<file path="src/rtl/issue_gate.sv">
// One-entry issue holding register between decode and execute.
// Holds an instruction until its operands are ready, then hands it to execute and marks its destination busy.
module issue_gate #(
   parameter int unsigned STALL_W = 8
) (
   input  logic               clk,
   input  logic               reset,
   input  logic               in_valid,
   output logic               in_ready,
   input  logic [15:0]        in_instr,
   input  logic [2:0]         in_sr1,
   input  logic [2:0]         in_sr2,
   input  logic [2:0]         in_dr,
   input  logic               in_sr1_used,
   input  logic               in_sr2_used,
   input  logic               in_dr_used,
   input  logic [7:0]         reg_ready,
   input  logic               wb_valid,
   input  logic [2:0]         wb_dr,
   input  logic               flush,
   output logic               out_valid,
   input  logic               out_ready,
   output logic [15:0]        out_instr,
   output logic [2:0]         out_dr,
   output logic               out_dr_used,
   output logic               sb_busy_we,
   output logic [2:0]         sb_busy_idx,
   output logic [STALL_W-1:0] stall_count
);

   localparam int unsigned INSTR_W = 16;
   localparam int unsigned REG_W   = 3;

   localparam logic [0:0] IDLE = 1'b0;
   localparam logic [0:0] HOLD = 1'b1;

   logic [0:0]         state_q,    state_d;
   logic [INSTR_W-1:0] instr_q,    instr_d;
   logic [REG_W-1:0]   sr1_q,      sr1_d;
   logic [REG_W-1:0]   sr2_q,      sr2_d;
   logic [REG_W-1:0]   dr_q,       dr_d;
   logic               sr1_used_q, sr1_used_d;
   logic               sr2_used_q, sr2_used_d;
   logic               dr_used_q,  dr_used_d;
   logic [STALL_W-1:0] stall_q,    stall_d;

   logic sr1_ok;
   logic sr2_ok;
   logic dst_ok;
   logic ops_ok;
   logic holding;
   logic issue;
   logic accept;

   // Sources may be woken by a same-cycle writeback; the destination waits for the scoreboard.
   always_comb begin
      sr1_ok  = !sr1_used_q || reg_ready[sr1_q] || (wb_valid && (wb_dr == sr1_q));
      sr2_ok  = !sr2_used_q || reg_ready[sr2_q] || (wb_valid && (wb_dr == sr2_q));
      dst_ok  = !dr_used_q  || reg_ready[dr_q];
      ops_ok  = sr1_ok && sr2_ok && dst_ok;
      holding = (state_q == HOLD);
   end

   // Handshakes and next-state; reset and flush both suppress any transfer.
   always_comb begin
      out_valid   = 1'b0;
      in_ready    = 1'b0;
      issue       = 1'b0;
      accept      = 1'b0;
      sb_busy_we  = 1'b0;
      state_d     = state_q;
      instr_d     = instr_q;
      sr1_d       = sr1_q;
      sr2_d       = sr2_q;
      dr_d        = dr_q;
      sr1_used_d  = sr1_used_q;
      sr2_used_d  = sr2_used_q;
      dr_used_d   = dr_used_q;
      stall_d     = stall_q;

      out_valid  = holding && ops_ok && !flush && !reset;
      issue      = out_valid && out_ready;
      in_ready   = !reset && !flush && (!holding || issue);
      accept     = in_valid && in_ready;
      sb_busy_we = issue && dr_used_q;

      if (flush) begin
         state_d = IDLE;
      end else if (accept) begin
         state_d    = HOLD;
         instr_d    = in_instr;
         sr1_d      = in_sr1;
         sr2_d      = in_sr2;
         dr_d       = in_dr;
         sr1_used_d = in_sr1_used;
         sr2_used_d = in_sr2_used;
         dr_used_d  = in_dr_used;
      end else if (issue) begin
         state_d = IDLE;
      end

      // Operand stalls only; back-pressure from execute is not counted.
      if (holding && !ops_ok && !flush && !(&stall_q)) begin
         stall_d = stall_q + STALL_W'(1);
      end
   end

   always_ff @(posedge clk) begin
      if (reset) begin
         state_q    <= IDLE;
         instr_q    <= '0;
         sr1_q      <= '0;
         sr2_q      <= '0;
         dr_q       <= '0;
         sr1_used_q <= 1'b0;
         sr2_used_q <= 1'b0;
         dr_used_q  <= 1'b0;
         stall_q    <= '0;
      end else begin
         state_q    <= state_d;
         instr_q    <= instr_d;
         sr1_q      <= sr1_d;
         sr2_q      <= sr2_d;
         dr_q       <= dr_d;
         sr1_used_q <= sr1_used_d;
         sr2_used_q <= sr2_used_d;
         dr_used_q  <= dr_used_d;
         stall_q    <= stall_d;
      end
   end

   assign out_instr   = instr_q;
   assign out_dr      = dr_q;
   assign out_dr_used = dr_used_q;
   assign sb_busy_idx = dr_q;
   assign stall_count = stall_q;

endmodule

</file>
<file path="config.mk">
export PLATFORM = asap7
export DESIGN_NAME = issue_gate
export DESIGN_NICKNAME = d
export VERILOG_FILES = /design/src/rtl/issue_gate.sv
export SDC_FILE = /design/constraint.sdc
export NUM_CORES = 1
export LEC_CHECK = 0
export BUFFER_PORTS_ARGS = -buffer_cell BUFx4_ASAP7_75t_R
export CAP_MARGIN = 30
export CORE_MARGIN = 1.5
export CORE_UTILIZATION = 45
export CORNER = TC
export CTS_CLUSTER_SIZE = 28
export DETAILED_ROUTE_END_ITERATION = 12
export PLACE_DENSITY = 0.71
export SLEW_MARGIN = 20
export SYNTH_ARGS = -nofsm -noshare
export SYNTH_HDL_FRONTEND = slang
export SYNTH_SLANG_ARGS = --single-unit
</file>
<file path="constraint.sdc">
# times in ps, capacitances in fF
create_clock -name clk -period 280 [get_ports clk]
set_input_delay 42 -clock clk [delete_from_list [all_inputs] [get_ports clk]]
set_output_delay 42 -clock clk [all_outputs]
set_load 1 [all_outputs]
</file>
==> results of run 1 <==
## kinds of logic (layout without fill, tap and decap cells)
kind of cell | after synthesis | in the layout | synth area share [%]
xor+xnor | 6 | 6 | 3.10
compound gates | 84 | 84 | 28.2
flops | 37 | 37 | 33.7
buf+inv | 67 | 168 | 12.6
simple gates | 79 | 79 | 22.4
## state kept, by name (all words and copies together) (netlist names)
signal and flops:
out_instr 16, stall_count 8, out_dr 3, sr1_q 3, sr2_q 3, holding 1, out_dr_used 1, sr1_used_q 1
sr2_used_q 1
## timing repair
action                                  4_1_cts  5_1_grt
hold buffers                                  0        1
hold endpoints to repair                      0        2
setup buffers                                 3        1
endpoints found under the setup margin       39       39
cloned                                        5        0
pin swaps                                     6        5
gates resized for setup                      17        6
## layout make-up
type	count	area, um2	share of cell area, %
inverter	45	1.98	4.37
tap	60	1.75	3.86
clock buffer	6	0.569	1.25
sequential	37	10.8	23.8
multi-input combinational	169	17.3	38.2
clock inverter	1	0.0729	0.161
timing repair buffer	116	12.9	28.4
## path summary, 6_finish.rpt
check	startpoint	cells after the start	endpoint
worst max-delay path	out_dr[0]	9	in_ready
worst min register to register	stall_count[7]	1	stall_count[7]
worst min-delay path	in_valid	2	holding
worst max register to register	out_dr[0]	11	sr1_q[0]
## worst max-delay path, delay by kind of cell (launching register included)
family,cells,cell delay [ps]
buffers and inverters,2,46
DFF,1,67
and+or+nand+nor,5,103
AOI/OAI and AO/OA,2,46
## power by group
| group | internal (mW) | switching [mW] |
|---|---|---|
| Sequential | 0.167 | 0.00718 |
| Combinational | 0.0916 | 0.0562 |
| Clock | 0.0347 | 0.0536 |
| Total | 0.293 | 0.117 |
## routing by layer
layer | part of all wire (%) | GRT usage [%] | up-vias
M1 | - | - | 1119
M2 | 38 | 15.2 | 1447
M3 | 46 | 13.9 | 177
M4 | 8.9 | 3.02 | 49
M5 | 6.2 | 3.18 | 0
M6 | 0 | 0 | 0
M7 | 0 | 0 | -
## placed cells by master (no fill, tap or decap), drive strengths merged, types with 5 or more instances in the layout
master and n:
DFFHQN 37, XOR2 6, OR3 14, BUF 122
INV 46, OAI21 5, AO21 29, NOR2 6
OA211 42, NAND2 40, AND3 8
==> reports/results.txt, run 1 <==
Status = finished with violations
Violated checks = negative setup slack
Worst Skew = 4.40 ps
Placer congestion estimate = 0.510
Synthesized flop and latch total = 37
# placed instances = 418
Proportion of register bits with asynchronous set or reset after synthesis = 0%
Final setup slack of the worst path = -77.9 ps
# clock sinks = 37
Post-synth top cells = 44 x INVx1_ASAP7_75t_R, 42 x OA211x2_ASAP7_75t_R, 40 x NAND2x1_ASAP7_75t_R
Flop2flop setup slack = -57 ps
Number of cells produced by synthesis = 273
Worst-path fanout max = 5
Relative slew slack = 79.5%
Diodes inserted = 0
Max VDD drop = 2.63 mV
Overall routed net length = 796 um
Clock transition at the registers of the reported paths = 35 ps
Worst-margin pin slew = 65.6 ps
Synth area leader = DFFHQNx1_ASAP7_75t_R
Cell area reported after detailed placement = 42.8 um2
Max Transition Viols Final = 0
Post-detailed-placement half-perimeter wirelength = 574 um
Warnings, synthesis = 1
Sort of element at the end of the critical path = primary output
Top achievable clock speed = 2790 MHz
Area of the placeable core = 67.8 um2
Fin Hold WS = 15.5 ps
Required time of the worst setup path = 238 ps
Core Util, Final = 66.9%
Power density over the cells = 9040 nW/um2
Fin nets = 419
Amount of wire on M3 after detailed routing = 370 um
Clock tree buffer depth = 2
Crit path launch type = flop
Area of the mapped netlist = 32.0 um2
Fraction of layout cells with a size suffix above 1 = 48.4%
Clock latency at the later pin of the worst-skew pair = 53 ps
Hold/Removal Path Class = in -> reg
Global-route wire length before repair = 1.25 mm
Fin Setup TNS = -2105 ps
Number of buffers created by CTS = 5
Post-synth top flop = DFFHQNx1_ASAP7_75t_R
Worst-case setup slack after placement = -36.2 ps
Port Buffers = 78
Post-layout minimum cycle time = 358 ps
Vias in the first global route = 2584
Largest cells by area after synthesis = DFFHQNx1_ASAP7_75t_R 34%, OA211x2_ASAP7_75t_R 15%, NAND2x1_ASAP7_75t_R 11%
Number of design rule violations left after detail routing = 0
Total power = 0.410 mW
Average via count per standard cell = 6.43
Average detailed-routed wire length per instance = 1.83 um
Initial core utilization = 47.2%
Post-synth top area share = 33.7%
Iteration-0 DRC count of the detailed router = 55
Library cell used as clock root buffer = BUFx2_ASAP7_75t_R
Final critical-path share of the clock period = 128%
Endpoints failing setup = 39
Grt ovf = 0
Register area share after synthesis = 33.7%
Largest net degree at the start of global routing = 34
Area growth from synthesis to layout = 41.8%
DIE AREA = 131 um2
Type of the worst setup path = reg -> out
Unrepaired setup endpoints after global routing = yes
Routed length on M2 = 304 um
Maximum Capacitance Violations = 0
Crit path DAT = 316 ps
Leakage Power = 46.9 nW
Longest individual stage delay on the worst path = 67 ps
Most repeated cell in the gate-level netlist after synthesis = INVx1_ASAP7_75t_R
H-Tree Depth = 2
Fill cells = 384
Number of hold violations in the final report = 0
Critical path cell sequence = BUFx6f, NAND2x1, OA211x2, OR3x1, AND4x2, NOR3x2, AOI21x1, NOR2x1, BUFx4f
CTS tree = built
Avg Synthesized Cell Area = 0.117 um2
Ports = 79
Slowest library cell on the worst path = DFFHQNx1_ASAP7_75t_R
M4 wire length = 71 um
Total routing usage reported by global routing = 7.22%
Final instance area = 45.4 um2
First drt pass iteration count = 4
Number of nets produced by synthesis = 318
Post-route non-filler standard cell count = 434
X dimension of the die = 11.4 um
Number of placement rows = 30
Vias after detailed routing = 2792
DRT antenna net count = 0
Number of distinct library cells after synthesis = 24
Die H = 11.4 um
No activity file was read; power rests on OpenSTA's default activity.
==> run 2, diff against run 1 <==
--- a/config.mk
+++ b/config.mk
@@ -12,3 +12,2 @@
 export CORNER = TC
-export CTS_CLUSTER_SIZE = 28
 export DETAILED_ROUTE_END_ITERATION = 12
==> constraint.sdc (replaced) <==
# times in ps, capacitances in fF
create_clock -name clk -period 280 [get_ports clk]
set_input_delay 56 -clock clk [delete_from_list [all_inputs] [get_ports clk]]
set_output_delay 56 -clock clk [all_outputs]
set_load 1 [all_outputs]
==> run 2 against run 1 <==
  * The flow still finishes with violations (negative setup slack)
  * Utilization fell by 1.8 points
  * Sequential share of layout area increased by 0.68 points
  * Cell count fell by 1.8%
  * Non-clock buffer count shrank 9
  * Die area stayed put
  * Global-route usage fell by 0.13 points
  * Critical endpoint unchanged
==> reports/results.txt, run 2 (synthesis gave the netlist of run 1 again) <==
Status = finished with violations
Violated checks = negative setup slack
Top achievable clock speed = 2670 MHz (-4.5%)
Diodes inserted = 0 (unchanged)
Global-route wire length before repair = 1.24 mm (-0.80%)
Overall routed net length = 760 um (-4.5%)
Vias after detailed routing = 2706 (-3.1%)
Placer congestion estimate = 0.523 (+2.4%)
Number of cells on the critical path = 9 (unchanged)
Post-layout minimum cycle time = 375 ps (+16.9 ps)
Port Buffers = 78 (unchanged)
Max VDD drop = 2.97 mV (+13%)
Slowest library cell on the worst path = DFFHQNx1_ASAP7_75t_R
H-Tree Depth = 2 (unchanged)
Number of hold violations in the final report = 0 (unchanged)
Max Transition Viols Final = 0 (unchanged)
Worst Skew = 4.82 ps (+0.417 ps)
Number of placement rows = 30 (unchanged)
Longest individual stage delay on the worst path = 63 ps (-3 ps)
Total routing usage reported by global routing = 7.08% (-0.13 points)
Clock tree buffer depth = 2 (unchanged)
Sort of element at the end of the critical path = primary output
Flop2flop setup slack = -40 ps (+17 ps)
Crit path DAT = 319 ps (+3 ps)
Family with the most delay on the worst path = simple AND/OR/NAND/NOR gates
Fraction of layout cells with a size suffix above 1 = 47.3% (-1.1 points)
Reg2reg start = sr2_q[0]
DRT antenna net count = 0 (unchanged)
CP startpoint = sr2_q[0]
Clock transition at the registers of the reported paths = 38 ps (+3 ps)
Fin Setup TNS = -1447 ps (+658 ps)
Crit path launch type = flop
Largest net degree at the start of global routing = 29 (-15%)
Leading cell type in the layout, fill and taps excluded = BUFx4_ASAP7_75t_R
Vias in the first global route = 2605 (+0.81%)
Worst-case setup slack after placement = -36.4 ps (-0.170 ps)
Psw = 0.115 mW (-1.5%)
Critical path destination = in_ready
Number of buffers created by CTS = 5 (unchanged)
Area growth from synthesis to layout = 37.9%
Power density over the cells = 9530 nW/um2 (+5.4%)
M4 wire length = 64 um (-9.9%)
Internal power of the cells = 0.305 mW (+4.1%)
Count of buffer and inverter cells on the critical path = 2 (unchanged)
Iteration-0 DRC count of the detailed router = 73 (+33%)
Relative slew slack = 81.7% (+2.2 points)
Endpoint of the worst register-to-register path = stall_count[7]
Final setup slack of the worst path = -94.8 ps (-16.9 ps)
Cell area reported after detailed placement = 42.7 um2 (-0.31%)
Ports = 79 (unchanged)
Hold/Removal Path Class = in -> reg
Library cell used as clock root buffer = BUFx2_ASAP7_75t_R
Total power = 0.420 mW (+2.5%)
DIE AREA = 131 um2 (unchanged)
Initial core utilization = 47.2% (unchanged)
Area of the placeable core = 67.8 um2 (unchanged)
X dimension of the die = 11.4 um (unchanged)
Maximum Capacitance Violations = 0 (unchanged)
Amount of wire on M3 after detailed routing = 343 um (-7.3%)
Worst-path fanout max = 9 (+4)
Part of the power in the clock network = 27.9% (+6.3 points)
Critical path cell sequence = BUFx6f, XOR2x1, AND4x1, NOR2x1, AND3x2, NOR3x2, AOI21x1, NOR2x1, BUFx4
Sequential power share = 41.2% (-1.2 points)
Average via count per standard cell = 6.35 (-1.3%)
Net switching share of the total power = 27.4% (-1.1 points)
Reg2Reg Depth = 10 (-1)
# clock sinks = 37 (unchanged)
Leakage Power = 44.0 nW (-6.2%)
Number of design rule violations left after detail routing = 0 (unchanged)
Commonest cells after routing, fill and taps aside = 78 x BUFx4_ASAP7_75t_R, 44 x INVx1_ASAP7_75t_R, 42 x OA211x2_ASAP7_75t_R
Final critical-path share of the clock period = 134% (+6.0 points)
Post-detailed-placement half-perimeter wirelength = 589 um (+2.7%)
Die H = 11.4 um (unchanged)
Clock latency at the later pin of the worst-skew pair = 54 ps (about the same)
Final instance area = 44.1 um2 (-2.8%)
Type of the worst setup path = reg -> out
Number of flip-flops under the largest register name = 16 (unchanged)
Unrepaired setup endpoints after global routing = yes
First drt pass iteration count = 3 (-1)
Average detailed-routed wire length per instance = 1.78 um (-2.7%)
Required time of the worst setup path = 224 ps (-14 ps)
CTS tree = built
Worst-margin pin slew = 58.6 ps (-7.01 ps)
Routed length on M2 = 299 um (-1.6%)
Cell seen most often among critical-path stages = NOR2x1_ASAP7_75t_R
Fin nets = 410 (-2.1%)
Endpoints failing setup = 39 (unchanged)
Power share of the combinational group = 30.8% (-5.3 points)
Grt ovf = 0 (unchanged)
-- run 2: worst register-to-register path: cells and delay by family (launching register included) --
kind / cells / stage delay, ps
AOI/OAI and AO/OA: 1 / 13
xor gates and xnor gates: 1 / 27
and+or+nand+nor: 5 / 132
buffers and inverters: 3 / 73
DFF: 1 / 63
-- run 2: layout make-up --
cell class / instances / area [um2]
clock buffer: 7 / 0.919
clock inverter: 1 / 0.0729
fill: 408 / 23.7
inverter: 45 / 1.98
multi-input combinational: 169 / 17.4
sequential: 37 / 10.8
tap: 60 / 1.75
timing repair buffer: 107 / 11.2
-- run 2: how the worst min path moves through the flow --
stage	slack [ps]	to	startpoint	cells after the start
2_1_floorplan	51	stall_count[5]	reset	1
3_3_place_gp	53	stall_count[7]	stall_count[7]	1
3_5_place_dp	53	stall_count[7]	stall_count[7]	1
4_1_cts	13	stall_count[7]	reset	2
5_1_grt	11	stall_count[7]	reset	2
6_report	13	stall_count[7]	reset	2
-- run 2: what timing repair did --
item	CTS	global route
setup endpoints to repair	39	39
setup buffers	2	0
cloned	1	0
resized for setup	5	0
hold buffers	0	0
endpoints found under the hold margin	0	0
-- run 2: per-layer routing --
metal / track usage, % / vias up / share of wire [%]
M7: 0 / - / 0
M3: 13.4 / 149 / 45
M1: - / 1103 / -
M4: 2.57 / 52 / 8.4
M2: 15.3 / 1402 / 39
M6: 0 / 0 / 0
M5: 3.48 / 0 / 6.8
-- run 2: power groups by stage --
stage / registers, mW / clock network (mW) / logic (mW)
floorplan: 0.180 / 0 / 0.0819
finish: 0.173 / 0.117 / 0.130
global placement: 0.180 / 0 / 0.122
global route: 0.174 / 0.122 / 0.135
detailed placement: 0.180 / 0 / 0.123
CTS: 0.173 / 0.118 / 0.130
-- run 2: stage by stage --
stage                     util [%]  cells  hold WS, ps
after floorplan                  -    273         50.7
after global placement        62.9    415         53.4
after detailed placement      62.9    415         53.0
after CTS                     65.1    426         12.9
after global routing          65.1    426         10.6
final                         65.1    426         13.1
==> run 3, diff against run 2 <==
Settings changed: GPL_TIMING_DRIVEN set to 0.
==> run 3 against run 2 <==
  * The run still ends with negative setup slack unresolved
  * Flip-flop and latch count stayed put
  * Cell count is 1.9% higher
  * Worst hold slack better by 3.3 ps
  * Total power is 5.3% lower
  * Non-clock buffer count is 8 higher
  * Die area stayed put
  * Largest power group unchanged
  * Sequential power hardly changed
  * Largest cell class unchanged
  * Critical path depth is 1 higher
  * Highest routed layer unchanged
  * Critical path type unchanged
==> reports/results.txt, run 3 (synthesis gave the netlist of run 1 again) <==
Status = finished with violations
Violated checks = negative setup slack
Clock tree buffer depth = 2 (unchanged)
Endpoint of the worst register-to-register path = out_instr[0]
Max Transition Viols Final = 0 (unchanged)
Largest net degree at the start of global routing = 12 (-59%)
Fin Hold WS = 16.4 ps (+3.27 ps)
Number of flip-flops under the largest register name = 16 (unchanged)
Post-route non-filler standard cell count = 434 (+1.9%)
Area taken by flip-flops and latches = 10.8 um2 (unchanged)
Area growth from synthesis to layout = 40.4%
Final critical-path share of the clock period = 138% (+3.8 points)
Initial core utilization = 47.2% (unchanged)
Crit path launch type = flop
Required time of the worst setup path = 224 ps (about the same)
CTS tree = built
Count of cells along the worst hold path = 2 (unchanged)
Reg2reg start = sr2_q[0]
Port Buffers = 78 (unchanged)
Overall routed net length = 789 um (+3.8%)
Grt ovf = 0 (unchanged)
Longest individual stage delay on the worst path = 66 ps (+2 ps)
# placed instances = 411 (-0.96%)
Worst Skew = 4.82 ps (+0.00338 ps)
Flop2flop setup slack = -56 ps (-16 ps)
Worst Hold Launch = reset
Clock transition at the registers of the reported paths = 34 ps (-3 ps)
Leakage Power = 44.9 nW (+2.1%)
Count of hold buffers inserted by post-cts repair = 0 (unchanged)
Number of hold violations in the final report = 0 (unchanged)
Average via count per standard cell = 6.41 (+0.95%)
Worst-path fanout max = 5 (-4)
Power share of the combinational group = 35.4% (+4.6 points)
Unrepaired setup endpoints after global routing = yes
Psw = 0.115 mW (+0.12%)
Clock latency at the later pin of the worst-skew pair = 53 ps (about the same)
Vias after detailed routing = 2783 (+2.8%)
Sequential power share = 43.7% (+2.5 points)
DIE AREA = 131 um2 (unchanged)
Relative slew slack = 81.3% (-0.38 points)
Type of the worst setup path = reg -> out
Crit path DAT = 329 ps (+11 ps)
Library cell used as clock root buffer = BUFx2_ASAP7_75t_R
First drt pass iteration count = 4 (+1)
Post-layout minimum cycle time = 385 ps (+10.6 ps)
Sort of element at the end of the critical path = primary output
Placer congestion estimate = 0.519 (-0.63%)
Family with the most delay on the worst path = simple AND/OR/NAND/NOR gates
Top achievable clock speed = 2590 MHz (-2.8%)
Endpoints failing setup = 40 (+2.6%)
Count of buffer and inverter cells on the critical path = 3 (+1)
Reg2Reg Depth = 9 (-1)
Area of the placeable core = 67.8 um2 (unchanged)
Number of design rule violations left after detail routing = 0 (unchanged)
Ports = 79 (unchanged)
Leading cell type in the layout, fill and taps excluded = BUFx4_ASAP7_75t_R
Hold/Removal Path Class = in -> reg
Multi-input combinational cell area = 17.5 um2 (+0.58%)
Total power = 0.398 mW (-5.3%)
Average detailed-routed wire length per instance = 1.82 um (+1.9%)
Commonest cells after routing, fill and taps aside = 75 x BUFx4_ASAP7_75t_R, 44 x INVx1_ASAP7_75t_R, 42 x OA211x2_ASAP7_75t_R
Fraction of layout cells with a size suffix above 1 = 48.4% (+1.1 points)
Number of placement rows = 30 (unchanged)
End of the worst hold path = stall_count[7]
Max VDD drop = 2.42 mV (-19%)
Diodes inserted = 0 (unchanged)
Net switching share of the total power = 29.0% (+1.6 points)
Slowest library cell on the worst path = DFFHQNx1_ASAP7_75t_R
DRT antenna net count = 0 (unchanged)
X dimension of the die = 11.4 um (unchanged)
Number of buffers created by CTS = 5 (unchanged)
Post-detailed-placement half-perimeter wirelength = 584 um (-0.88%)
Fill cells = 405 (-0.74%)
Power density over the cells = 8860 nW/um2 (-7.0%)
Maximum Capacitance Violations = 0 (unchanged)
Cell seen most often among critical-path stages = BUFx6f_ASAP7_75t_R
H-Tree Depth = 2 (unchanged)
Final instance area = 44.9 um2 (+1.8%)
Die H = 11.4 um (unchanged)
Total routing usage reported by global routing = 7.25% (+0.17 points)
Part of the power in the clock network = 20.8% (-7.1 points)
Global-route wire length before repair = 1.26 mm (+1.9%)
Cell area reported after detailed placement = 42.1 um2 (-1.3%)
Iteration-0 DRC count of the detailed router = 58 (-21%)
# clock sinks = 37 (unchanged)
Fin Setup TNS = -2099 ps (-652 ps)
Critical path cell sequence = BUFx6f, NAND2x1, OA211x2, OR3x1, AND3x4, NOR3x2, BUFx6f, AOI21x1, NOR2x1, BUFx4f
Internal power of the cells = 0.283 mW (-7.3%)
Worst-margin pin slew = 59.8 ps (+1.21 ps)
Vias in the first global route = 2640 (+1.3%)
Final setup slack of the worst path = -105 ps (-10.6 ps)
Fin nets = 418 (+2.0%)
==> run 3: metrics by stage <==
stage / util (%) / setup WS (ps)
2_1_floorplan: - / -29.1
3_3_place_gp: 62.1 / -68.0
3_5_place_dp: 62.1 / -67.6
4_1_cts: 65.6 / -106
5_1_grt: 66.2 / -117
6_report: 66.2 / -105
==> run 3: area by class of cell <==
type,instances,share of cell area (%)
multi-input combinational,169,39.1
sequential,37,24.0
timing repair buffer,94,21.6
buffer,21,5.65
inverter,45,4.42
tap,60,3.90
clock buffer,7,1.23
clock inverter,1,0.162
==> run 3: timing repair <==
action,in CTS,in global routing
setup endpoints to repair,39,39
setup buffers,11,4
pin swaps,16,6
gates resized for setup,15,7
gates cloned,3,1
==> run 3: power groups by stage <==
stage / sequential (mW) / clock [mW] / combinational (mW)
global placement: 0.181 / 0 / 0.121
detailed placement: 0.181 / 0 / 0.121
CTS: 0.174 / 0.0842 / 0.138
floorplan: 0.180 / 0 / 0.0819
finish: 0.174 / 0.0829 / 0.141
global route: 0.175 / 0.0877 / 0.148
==> run 3: worst register-to-register path, stage delays in order, from the launching register on <==
cell and delay (ps):
DFFHQNx1_ASAP7_75t_R 66, BUFx6f_ASAP7_75t_R 26, NAND2x1_ASAP7_75t_R 10, OA211x2_ASAP7_75t_R 35
OR3x1_ASAP7_75t_R 31, AND3x4_ASAP7_75t_R 30, OR3x1_ASAP7_75t_R 34, OA21x2_ASAP7_75t_R 43
BUFx6f_ASAP7_75t_R 31, OA211x2_ASAP7_75t_R 31
==> run 3: worst max path at each step <==
stage	start	end	cells past startpoint
finish	sr2_q[0]	in_ready	10
global route	sr2_q[0]	in_ready	10
CTS	sr2_q[0]	in_ready	10
detailed placement	reg_ready[4]	in_ready	10
global placement	reg_ready[7]	in_ready	10
floorplan	sr2_q[0]	out_dr[2]	10
==> run 3: per-layer routing <==
metal  vias up  wire (um)  share of wire (%)  global-route usage [%]
M1        1118          -                  -                       -
M2        1448        313                 40                    16.6
M3         168        353                 45                    13.0
M4          49         72                9.1                    2.93
M5           0         50                6.3                    3.11
M6           0          0                  0                       0
M7           -          0                  0                       0
